[src/rtl/eth_tx_frame_arbiter_if.sv]
// ---------------------------------------------------------------------------
// eth_tx_frame_arbiter_if
// Purpose : 8-bit AXI-Stream byte channel used for the cmd and dat frame
//           sources and for the MAC transmit port of eth_tx_frame_arbiter.
// Signals : tdata  [7:0]  frame byte
//           tvalid        byte valid
//           tlast         last byte of frame
//           tready        byte accepted by the sink
// Modports: master - drives tdata/tvalid/tlast, receives tready
//           slave  - receives tdata/tvalid/tlast, drives tready
// ---------------------------------------------------------------------------
interface eth_tx_frame_arbiter_if;
  logic [7:0] tdata;
  logic       tvalid;
  logic       tlast;
  logic       tready;

  modport master (output tdata, output tvalid, output tlast, input tready);
  modport slave  (input tdata, input tvalid, input tlast, output tready);
endinterface

[src/rtl/eth_tx_frame_arbiter.sv]
// ---------------------------------------------------------------------------
// eth_tx_frame_arbiter
// Purpose : Packet-level arbiter sharing the single 8-bit Ethernet TX stream
//           to the MAC between the command decoder's response frames (cmd)
//           and the ADC sample-data framer (dat). Frames are never
//           interleaved; cmd has priority, but after STARVE_LIMIT cmd frames
//           granted while dat was waiting, dat is forced through. An
//           inter-frame gap of IFG_CYCLES idle cycles follows every frame.
// Parameters:
//   IFG_CYCLES    idle cycles after each frame's tlast beat (0 = no gap)
//   STARVE_LIMIT  cmd frames granted over a waiting dat before dat wins (>=1)
// Ports   :
//   gtx_clk_bufg     in   125 MHz clock, all logic on this clock
//   gtx_resetn       in   asynchronous active-low reset
//   s_cmd_axis       slave  cmd frame stream (tdata/tvalid/tlast in, tready out)
//   s_dat_axis       slave  dat frame stream (tdata/tvalid/tlast in, tready out)
//   tx_axis          master stream to the MAC (tready in)
//   grant_cmd        out  registered: cmd owns tx_axis
//   grant_dat        out  registered: dat owns tx_axis
//   cmd_frame_count  out  completed cmd frames (wraps)
//   dat_frame_count  out  completed dat frames (wraps)
// ---------------------------------------------------------------------------
module eth_tx_frame_arbiter #(
  parameter int IFG_CYCLES   = 12,
  parameter int STARVE_LIMIT = 4
) (
  input  logic                          gtx_clk_bufg,
  input  logic                          gtx_resetn,
  eth_tx_frame_arbiter_if.slave         s_cmd_axis,
  eth_tx_frame_arbiter_if.slave         s_dat_axis,
  eth_tx_frame_arbiter_if.master        tx_axis,
  output logic                          grant_cmd,
  output logic                          grant_dat,
  output logic [15:0]                   cmd_frame_count,
  output logic [15:0]                   dat_frame_count
);

  localparam int GAP_W    = (IFG_CYCLES > 1) ? $clog2(IFG_CYCLES) : 1;
  localparam int STARVE_W = $clog2(STARVE_LIMIT + 1);

  localparam logic [GAP_W-1:0]    GAP_LAST   = GAP_W'(IFG_CYCLES > 0 ? IFG_CYCLES - 1 : 0);
  localparam logic [STARVE_W-1:0] STARVE_MAX = STARVE_W'(STARVE_LIMIT);

  typedef enum logic [1:0] {
    IDLE    = 2'd0,
    GNT_CMD = 2'd1,
    GNT_DAT = 2'd2,
    GAP     = 2'd3
  } state_t;

  state_t                state_reg, state_next;
  logic [GAP_W-1:0]      gap_cnt_reg;
  logic [STARVE_W-1:0]   starve_cnt_reg;
  logic                  dat_waiting_reg;
  logic                  grant_cmd_reg, grant_dat_reg;
  logic [15:0]           cmd_cnt_reg, dat_cnt_reg;

  logic starve_hit;
  logic cmd_wins, dat_wins;
  logic cmd_last_fire, dat_last_fire;
  logic gap_done;

  // starve_cnt saturates at STARVE_MAX, so "== MAX" is the same as "not below the limit"
  assign starve_hit    = (starve_cnt_reg == STARVE_MAX);
  assign cmd_wins      = s_cmd_axis.tvalid & (~s_dat_axis.tvalid | ~starve_hit);
  assign dat_wins      = s_dat_axis.tvalid & ~cmd_wins;
  assign cmd_last_fire = (state_reg == GNT_CMD) & s_cmd_axis.tvalid & s_cmd_axis.tlast & tx_axis.tready;
  assign dat_last_fire = (state_reg == GNT_DAT) & s_dat_axis.tvalid & s_dat_axis.tlast & tx_axis.tready;
  assign gap_done      = (gap_cnt_reg == GAP_LAST);

  assign grant_cmd       = grant_cmd_reg;
  assign grant_dat       = grant_dat_reg;
  assign cmd_frame_count = cmd_cnt_reg;
  assign dat_frame_count = dat_cnt_reg;

  // FSM state register
  always_ff @(posedge gtx_clk_bufg or negedge gtx_resetn) begin
    if (!gtx_resetn) begin
      state_reg <= IDLE;
    end else begin
      state_reg <= state_next;
    end
  end

  // FSM next-state logic
  always_comb begin
    state_next = state_reg;
    case (state_reg)
      IDLE: begin
        if (cmd_wins) begin
          state_next = GNT_CMD;
        end else if (dat_wins) begin
          state_next = GNT_DAT;
        end
      end
      GNT_CMD: begin
        if (cmd_last_fire) begin
          state_next = (IFG_CYCLES == 0) ? IDLE : GAP;
        end
      end
      GNT_DAT: begin
        if (dat_last_fire) begin
          state_next = (IFG_CYCLES == 0) ? IDLE : GAP;
        end
      end
      GAP: begin
        if (gap_done) begin
          state_next = IDLE;
        end
      end
      default: state_next = IDLE;
    endcase
  end

  // FSM outputs: the granted source is wired straight through to the MAC,
  // everything is quiet otherwise (including during the gap)
  always_comb begin
    tx_axis.tdata     = 8'h00;
    tx_axis.tvalid    = 1'b0;
    tx_axis.tlast     = 1'b0;
    s_cmd_axis.tready = 1'b0;
    s_dat_axis.tready = 1'b0;
    case (state_reg)
      GNT_CMD: begin
        tx_axis.tdata     = s_cmd_axis.tdata;
        tx_axis.tvalid    = s_cmd_axis.tvalid;
        tx_axis.tlast     = s_cmd_axis.tlast;
        s_cmd_axis.tready = tx_axis.tready;
      end
      GNT_DAT: begin
        tx_axis.tdata     = s_dat_axis.tdata;
        tx_axis.tvalid    = s_dat_axis.tvalid;
        tx_axis.tlast     = s_dat_axis.tlast;
        s_dat_axis.tready = tx_axis.tready;
      end
      default: ;
    endcase
  end

  // Grants, frame counters, gap timer and starvation guard
  always_ff @(posedge gtx_clk_bufg or negedge gtx_resetn) begin
    if (!gtx_resetn) begin
      grant_cmd_reg   <= 1'b0;
      grant_dat_reg   <= 1'b0;
      cmd_cnt_reg     <= 16'd0;
      dat_cnt_reg     <= 16'd0;
      gap_cnt_reg     <= '0;
      starve_cnt_reg  <= '0;
      dat_waiting_reg <= 1'b0;
    end else begin
      grant_cmd_reg <= (state_next == GNT_CMD);
      grant_dat_reg <= (state_next == GNT_DAT);

      if (cmd_last_fire) begin
        cmd_cnt_reg <= cmd_cnt_reg + 16'd1;
      end
      if (dat_last_fire) begin
        dat_cnt_reg <= dat_cnt_reg + 16'd1;
      end

      if ((state_reg == GAP) && !gap_done) begin
        gap_cnt_reg <= gap_cnt_reg + GAP_W'(1);
      end else begin
        gap_cnt_reg <= '0;
      end

      // Remember whether dat was already waiting when cmd won; only those
      // cmd frames count against dat.
      if ((state_reg == IDLE) && cmd_wins) begin
        dat_waiting_reg <= s_dat_axis.tvalid;
      end

      if ((state_reg == IDLE) && dat_wins) begin
        starve_cnt_reg <= '0;
      end else if (cmd_last_fire && dat_waiting_reg && !starve_hit) begin
        starve_cnt_reg <= starve_cnt_reg + STARVE_W'(1);
      end
    end
  end

endmodule
[src/flat_wrapper.sv]
// flat-port wrapper written by rule: the top's interface ports become plain ports
module eth_tx_frame_arbiter_flat 
#(
  parameter int IFG_CYCLES   = 12,
  parameter int STARVE_LIMIT = 4
)
  (gtx_clk_bufg, gtx_resetn, grant_cmd, grant_dat, cmd_frame_count, dat_frame_count, s_cmd_axis_tdata, s_cmd_axis_tvalid, s_cmd_axis_tlast, s_cmd_axis_tready, s_dat_axis_tdata, s_dat_axis_tvalid, s_dat_axis_tlast, s_dat_axis_tready, tx_axis_tdata, tx_axis_tvalid, tx_axis_tlast, tx_axis_tready);
  eth_tx_frame_arbiter_if s_cmd_axis_i ();
  eth_tx_frame_arbiter_if s_dat_axis_i ();
  eth_tx_frame_arbiter_if tx_axis_i ();
  input  logic gtx_clk_bufg;
  input  logic gtx_resetn;
  output logic grant_cmd;
  output logic grant_dat;
  output logic [15:0] cmd_frame_count;
  output logic [15:0] dat_frame_count;
  input wire logic [$bits(s_cmd_axis_i.tdata)-1:0] s_cmd_axis_tdata;
  input wire logic [$bits(s_cmd_axis_i.tvalid)-1:0] s_cmd_axis_tvalid;
  input wire logic [$bits(s_cmd_axis_i.tlast)-1:0] s_cmd_axis_tlast;
  output wire logic [$bits(s_cmd_axis_i.tready)-1:0] s_cmd_axis_tready;
  input wire logic [$bits(s_dat_axis_i.tdata)-1:0] s_dat_axis_tdata;
  input wire logic [$bits(s_dat_axis_i.tvalid)-1:0] s_dat_axis_tvalid;
  input wire logic [$bits(s_dat_axis_i.tlast)-1:0] s_dat_axis_tlast;
  output wire logic [$bits(s_dat_axis_i.tready)-1:0] s_dat_axis_tready;
  output wire logic [$bits(tx_axis_i.tdata)-1:0] tx_axis_tdata;
  output wire logic [$bits(tx_axis_i.tvalid)-1:0] tx_axis_tvalid;
  output wire logic [$bits(tx_axis_i.tlast)-1:0] tx_axis_tlast;
  input wire logic [$bits(tx_axis_i.tready)-1:0] tx_axis_tready;
  assign s_cmd_axis_i.tdata = s_cmd_axis_tdata;
  assign s_cmd_axis_i.tvalid = s_cmd_axis_tvalid;
  assign s_cmd_axis_i.tlast = s_cmd_axis_tlast;
  assign s_cmd_axis_tready = s_cmd_axis_i.tready;
  assign s_dat_axis_i.tdata = s_dat_axis_tdata;
  assign s_dat_axis_i.tvalid = s_dat_axis_tvalid;
  assign s_dat_axis_i.tlast = s_dat_axis_tlast;
  assign s_dat_axis_tready = s_dat_axis_i.tready;
  assign tx_axis_tdata = tx_axis_i.tdata;
  assign tx_axis_tvalid = tx_axis_i.tvalid;
  assign tx_axis_tlast = tx_axis_i.tlast;
  assign tx_axis_i.tready = tx_axis_tready;
  eth_tx_frame_arbiter #(.IFG_CYCLES(IFG_CYCLES), .STARVE_LIMIT(STARVE_LIMIT)) u_core (.gtx_clk_bufg(gtx_clk_bufg), .gtx_resetn(gtx_resetn), .s_cmd_axis(s_cmd_axis_i), .s_dat_axis(s_dat_axis_i), .tx_axis(tx_axis_i), .grant_cmd(grant_cmd), .grant_dat(grant_dat), .cmd_frame_count(cmd_frame_count), .dat_frame_count(dat_frame_count));
endmodule
[config.mk]
export PLATFORM = asap7
export DESIGN_NAME = eth_tx_frame_arbiter_flat
export DESIGN_NICKNAME = d
export VERILOG_FILES = /design/src/rtl/eth_tx_frame_arbiter_if.sv /design/src/rtl/eth_tx_frame_arbiter.sv /design/src/flat_wrapper.sv
export SDC_FILE = /design/constraint.sdc
export NUM_CORES = 1
export LEC_CHECK = 0
export BUFFER_PORTS_ARGS = -buffer_cell BUFx4_ASAP7_75t_R
export CAP_MARGIN = 10
export CORE_MARGIN = 1
export CORE_UTILIZATION = 50
export CORNER = BC
export CTS_BUF_LIST = BUFx16f_ASAP7_75t_R
export DETAILED_ROUTE_END_ITERATION = 16
export MAX_ROUTING_LAYER = M5
export PLACE_DENSITY = 0.87
export SYNTH_ARGS = -nofsm -noshare
export SYNTH_HDL_FRONTEND = slang
export SYNTH_SLANG_ARGS = --single-unit
[constraint.sdc]
# times in ps, capacitances in fF
create_clock -name gtx_clk_bufg -period 230 [get_ports gtx_clk_bufg]
set_input_delay 34.5 -clock gtx_clk_bufg [delete_from_list [all_inputs] [get_ports gtx_clk_bufg]]
set_output_delay 34.5 -clock gtx_clk_bufg [all_outputs]
set_load 10 [all_outputs]
==> results.py, run 1 <==
metrics = {
    "synthesis": {
        "synth_seq_cells": 44,
        "synth_flop_cell": "DFFASRHQNx1",
        "synth_async_sr_flop_share_pct": 100,
        "ys_warn_count": 1,
        "synth_area_leader_cell": "DFFASRHQNx1",
        "syn_area_um2": 34.7,
        "syn_inst": 226,
        "synth_common_cells": "DFFASRHQNx1 (44), INVx1 (43), OR4x1 (20), XNOR2x2 (20), OR3x1 (15)",
        "ys_types": 27,
        "yosys.cell_count.top_type": "DFFASRHQNx1",
        "ys_seq_area_share_pct": 48.1,
        "synth_area_per_cell_um2": 0.153,
        "synth_area_leaders": "DFFASRHQNx1 (48%), XNOR2x2 (9.2%), OR4x1 (5.9%)",
        "synth_top_area_share_pct": 48.1,
    },
    "sta": {
        "maxSlewViolCount": 0,
        "whs_ps": 9.16,
        "fin_crit_sh_pct": 94.4,
        "max_freq_ghz": 4.61,
        "fin_skew_ps": 2.51,
        "tightestPinTransition_ps": 99.2,
        "finalHoldViolations": 0,
        "setup_ws_ps": 13.0,
        "fin_tns_setup_ps": 0,
        "slew_headroom_pct": 69.0,
        "setup_violations": 0,
        "post-route-min-period_ps": 217,
        "rsz0062_at_grt": "no",
    },
    "detailed_routing": {
        "wl_m4_um": 50,
        "wl_um": 669,
        "routedWlPerCell_um": 1.66,
        "routed_via_density": 6.19,
        "drc": 0,
        "dr.pass1.iters": 4,
        "wl_m3_um": 338,
        "ant_nets": 0,
        "wl_m2_um": 226,
        "num_vias": 2488,
        "drtIter0Drc": 85,
    },
    "final_layout": {
        "drive_gt1_share_pct": 36.8,
        "final_area_um2": 46.9,
        "num_antenna_cells": 0,
        "nets": 365,
        "fin_util_pct": 70.1,
        "areaGrowthSynthToFinish_pct": 35.2,
        "instances_no_fill": 402,
    },
    "global_routing": {
        "grt_pass1_vias": 2347,
        "grt_use_total_pct": 10.3,
        "overflow": 0,
        "grt_pass1_wl_um": 1120,
        "grt_max_degree": 45,
    },
    "floorplan": {
        "core_area_um2": 66.9,
        "die_area_um2": 107,
        "rows": 30,
        "die_h_um": 10.3,
        "chipWidth_um": 10.3,
        "ios": 69,
        "start_util_pct": 51.8,
    },
    "placement": {
        "numPortBuffers": 68,
        "dp_hpwl_um": 526,
        "place_congestion": 0.559,
        "dp.cells": 393,
        "post-place-ws_ps": 22.2,
        "placed_cell_area_um2": 45.0,
    },
    "cts": {
        "cts_sinks": 44,
        "clock_latency_ps": 33,
        "cts_buffer_depth": 2,
        "cts_tree": "done",
        "clkTransAtPathRegs_ps": 11,
        "h-tree-depth": 2,
        "cts_buffers": 5,
        "clock_tree.root_cell": "BUFx16f",
    },
    "job": {
        "maxCapViolations": 0,
    },
    "worst_setup_path": {
        "cp_max_fo": 9,
        "crit_end": "tx_axis_tdata[6]",
        "worst_setup_path_end_kind": "primary output",
        "cp_slowest_cell": "DFFASRHQNx1",
        "r2r_start": "u_core.state_reg[1]",
        "path_depth": 4,
        "crit_type": "reg -> out",
        "startpoint_type": "flip-flop",
        "r2r_setup_slack_ps": 20,
        "crit_start": "u_core.state_reg[1]",
        "worst_path_largest_cell_delay_ps": 57,
        "cp_top_family": "flip-flops",
        "worstRegToRegCells": 4,
        "cp.required_ps": 196,
        "crit_arrival_ps": 183,
        "path_cells": "INVx2 -> AND2x2 -> AO22x1 -> BUFx4",
        "r2r_end": "u_core.cmd_frame_count[8]",
        "cp_num_buf_inv": 2,
    },
    "pwr": {
        "power_leakage_nw": 24.9,
        "p_total_mw": 1.47,
        "irDropWorstVdd_uv": 8780,
        "cellPowerDensity_nw_per_um2": 31400,
    },
    "min_path": {
        "min_path_type": "in -> async",
    },
    "outcome": {
        "outcome": "finished, final reports clean",
    },
}
cell families after synthesis:
| family | share of synthesized area [%] |
|---|---|
| AO/OA/AOI/OAI | 10.8 |
| XOR/XNOR | 13.7 |
| buffers and inverters | 6.52 |
| flip-flops | 48.1 |
| other | 0.126 |
| AND/OR/NAND/NOR | 20.8 |
worst min-delay path by stage:
stage / start / to / slack, ps / depth (start not counted)
after CTS: gtx_resetn / u_core.cmd_frame_count[7] / 17 / 1
final: gtx_resetn / u_core.cmd_frame_count[8] / 9 / 1
after detailed placement: u_core.cmd_frame_count[15] / u_core.cmd_frame_count[15] / 44 / 2
after floorplan: gtx_resetn / u_core.cmd_frame_count[0] / 18 / 0
after global routing: gtx_resetn / u_core.cmd_frame_count[7] / 15 / 1
after global placement: u_core.cmd_frame_count[15] / u_core.cmd_frame_count[15] / 42 / 2
area by class of cell:
type	count	area (um2)
fillers	336	20.0
multi-input cells	133	15.7
clock inverters	2	0.146
repair buffers	71	7.20
inverters	43	1.90
well taps	60	1.75
tie cells	44	1.92
clock buffers	5	1.60
flip-flops and latches	44	16.7
placed cells by master, fill, tap and decap left out, types with 3 or more instances in the layout:
cell          n
TIEHIx1      44
AND3x1        6
OR2x2         6
OA21x2        5
OAI21x1       6
AO22x1        9
XNOR2x1       7
INVx1        42
OR3x1        15
BUFx3         3
BUFx16f       5
OR5x1         7
OR4x1        20
NAND2x1       5
DFFASRHQNx1  44
AND2x2        9
NOR2x1        3
XNOR2x2      20
BUFx4        68
where the power goes:
group          leakage, nW  switching, mW  internal [mW]
clock network         1.73          0.115          0.202
registers             4.74         0.0736          0.314
logic                 18.4          0.465          0.304
layer usage:
| layer | GRT usage (%) | vias to the layer above | part of all wire [%] |
|---|---|---|---|
| M2 | 16.4 | 1315 | 34 |
| M3 | 16.0 | 172 | 51 |
| M1 | - | 942 | - |
| M5 | 4.01 | 0 | 8.1 |
| M4 | 2.32 | 59 | 7.5 |
| M6 | - | 0 | 0 |
| M7 | - | - | 0 |
what timing repair did:
action | in CTS | in global routing
setup buffers | 2 | 0
gates resized for setup | 0 | 1
setup endpoints to repair | 9 | 3
hold buffers | 0 | 0
Note: power is estimated with default switching activity, not from simulation.
==> run 2, diff against run 1 <==
--- a/config.mk
+++ b/config.mk
@@ -14,6 +14,7 @@
 export DETAILED_ROUTE_END_ITERATION = 16
 export MAX_ROUTING_LAYER = M5
 export PLACE_DENSITY = 0.87
+export SLEW_MARGIN = 10
 export SYNTH_ARGS = -nofsm -noshare
 export SYNTH_HDL_FRONTEND = slang
 export SYNTH_SLANG_ARGS = --single-unit
==> constraint.sdc (replaced) <==
# times in ps, capacitances in fF
create_clock -name gtx_clk_bufg -period 230 [get_ports gtx_clk_bufg]
set_input_delay 46 -clock gtx_clk_bufg [delete_from_list [all_inputs] [get_ports gtx_clk_bufg]]
set_output_delay 46 -clock gtx_clk_bufg [all_outputs]
set_load 10 [all_outputs]
==> run 2 against run 1 <==
  * Total power increased by 1.0%
  * Combinational power is 3.1% higher
  * Non-clock buffer count increased by 4
  * Count of clock-buffer cells in the layout did not move
  * Global-route usage is 0.64 points lower
==> results.py, run 2 (synthesis gave the netlist of run 1 again) <==
metrics = {
    "outcome": {
        "outcome": "finished, final reports clean",
    },
    "worst_setup_path": {
        "cp_top_family": "flip-flops",
        "cp_max_fo": 9,
        "r2r_start": "u_core.state_reg[0]",
        "path_cells": "INVx2 -> AND2x2 -> AO22x1 -> BUFx4",
        "crit_start": "u_core.state_reg[1]",
        "crit_arrival_ps": 167,
        "cp_num_buf_inv": 2,
        "worstRegToRegCells": 5,
        "worst_path_largest_cell_delay_ps": 47,
        "startpoint_type": "flip-flop",
        "r2r_setup_slack_ps": 19,
        "worst_setup_path_end_kind": "primary output",
        "cp.required_ps": 184,
        "r2r_end": "u_core.cmd_frame_count[8]",
        "cp_slowest_cell": "DFFASRHQNx1",
        "crit_type": "reg -> out",
    },
    "pwr": {
        "power.switching_uw": 652,
        "power_leakage_nw": 25.3,
        "p_int_uw": 837,
        "clock_power_share_pct": 21.1,
        "p_sw_share_pct": 43.8,
        "cellPowerDensity_nw_per_um2": 31400,
        "power_frac_seq_pct": 25.6,
        "irDropWorstVdd_uv": 8760,
        "p_comb_share_pct": 53.3,
    },
    "sta": {
        "slew_headroom_pct": 69.6,
        "maxSlewViolCount": 0,
        "max_freq_ghz": 4.71,
        "finalHoldViolations": 0,
        "fin_crit_sh_pct": 92.4,
        "post-route-min-period_ps": 212,
        "fin_skew_ps": 1.82,
        "fin_tns_setup_ps": 0,
        "rsz0062_at_grt": "no",
        "whs_ps": 23.6,
        "setup_violations": 0,
        "tightestPinTransition_ps": 97.3,
    },
    "cts": {
        "clock_tree.root_cell": "BUFx16f",
        "cts_buffer_depth": 2,
        "clock_latency_ps": 31,
        "clkTransAtPathRegs_ps": 9,
        "cts_tree": "done",
        "h-tree-depth": 2,
        "cts_buffers": 5,
        "cts_sinks": 44,
        "ctsHoldBuffers": 0,
    },
    "detailed_routing": {
        "routed_via_density": 6.19,
        "dr.pass1.iters": 2,
        "wl_um": 644,
        "num_vias": 2518,
        "drc": 0,
        "drtIter0Drc": 65,
        "routedWlPerCell_um": 1.58,
        "ant_nets": 0,
    },
    "final_layout": {
        "n_fill_cell": 302,
        "layout_commonest_cell": "BUFx4",
        "nets": 369,
        "multi_input_area_um2": 15.7,
        "regArea_um2": 16.7,
        "areaGrowthSynthToFinish_pct": 36.5,
        "final_cell_mix": "BUFx4 (68), DFFASRHQNx1 (44), TIEHIx1 (44)",
        "num_antenna_cells": 0,
        "drive_gt1_share_pct": 37.5,
    },
    "job": {
        "maxCapViolations": 0,
    },
    "floorplan": {
        "rows": 30,
        "die_h_um": 10.3,
        "core_area_um2": 66.9,
        "start_util_pct": 51.8,
        "die_area_um2": 107,
        "ios": 69,
        "chipWidth_um": 10.3,
    },
    "placement": {
        "numPortBuffers": 68,
        "place_congestion": 0.556,
        "dp_hpwl_um": 519,
    },
    "global_routing": {
        "grt_max_degree": 45,
        "grt_use_total_pct": 9.65,
        "grt_pass1_wl_um": 1070,
        "overflow": 0,
        "grt_pass1_vias": 2364,
    },
    "min_path": {
        "min_path_type": "in -> async",
    },
}
run 2: cell count changes in the layout (fill, tap and decap cells not counted):
cell    previous run  this run
BUFx3              3         6
BUFx6f             0         1
INVx1             42        43
INVx3              0         1
INVx4              1         0
run 2: timing repair:
action	CTS	global route
cloned	0	0
endpoints found under the hold margin	0	0
setup buffers	2	1
pin swaps	0	0
endpoints found under the setup margin	9	9
resized for setup	1	0
run 2: worst max-delay path by stage:
| stage | endpoint | cells past startpoint |
|---|---|---|
| 4_1_cts | tx_axis_tdata[0] | 4 |
| 5_1_grt | tx_axis_tdata[0] | 4 |
| 3_3_place_gp | u_core.cmd_frame_count[8] | 5 |
| 2_1_floorplan | tx_axis_tdata[0] | 4 |
| 3_5_place_dp | u_core.cmd_frame_count[8] | 5 |
| 6_report | tx_axis_tdata[0] | 4 |
run 2: metrics by stage:
step | worst slack (ps) | power, mW | instances | utilization (%) | instance area [um2]
after floorplan | 30.0 | 0.960 | 269 | - | 36.6
after global placement | 23.1 | 1.15 | 396 | 67.6 | 45.2
after detailed placement | 19.2 | 1.16 | 396 | 67.6 | 45.2
after CTS | 2.30 | 1.48 | 406 | 70.5 | 47.2
after global routing | 11.2 | 1.52 | 407 | 70.7 | 47.3
final | 17.5 | 1.49 | 407 | 70.7 | 47.3
run 2: worst reg2reg max path: stages (launching register included):
cell and delay (ps):
DFFASRHQNx1 44, BUFx3 21, BUFx3 17, OR4x1 53
OR5x1 42, XNOR2x2 21
run 2: layout make-up:
type | instances | share of cell area [%]
timing repair buffer | 75 | 16.1
multi-input combinational | 133 | 33.2
inverter | 43 | 4.00
clock buffer | 5 | 3.39
tap | 60 | 3.70
sequential | 44 | 35.2
clock inverter | 3 | 0.370
tie | 44 | 4.07
run 2: per-layer routing:
metal,wire length [um],share of wire (%),vias up,track usage [%]
M4,53,8.2,59,2.51
M3,329,51,179,15.0
M6,0,0,0,-
M2,215,33,1329,15.4
M5,46,7.1,0,3.35
M1,-,-,951,-
M7,0,0,-,-
run 2: power by group through the flow:
stage / registers, mW / logic (mW) / clock network [mW]
3_5_place_dp: 0.396 / 0.762 / 0
3_3_place_gp: 0.394 / 0.756 / 0
5_1_grt: 0.385 / 0.816 / 0.323
6_report: 0.382 / 0.793 / 0.313
2_1_floorplan: 0.374 / 0.586 / 0
4_1_cts: 0.385 / 0.782 / 0.316
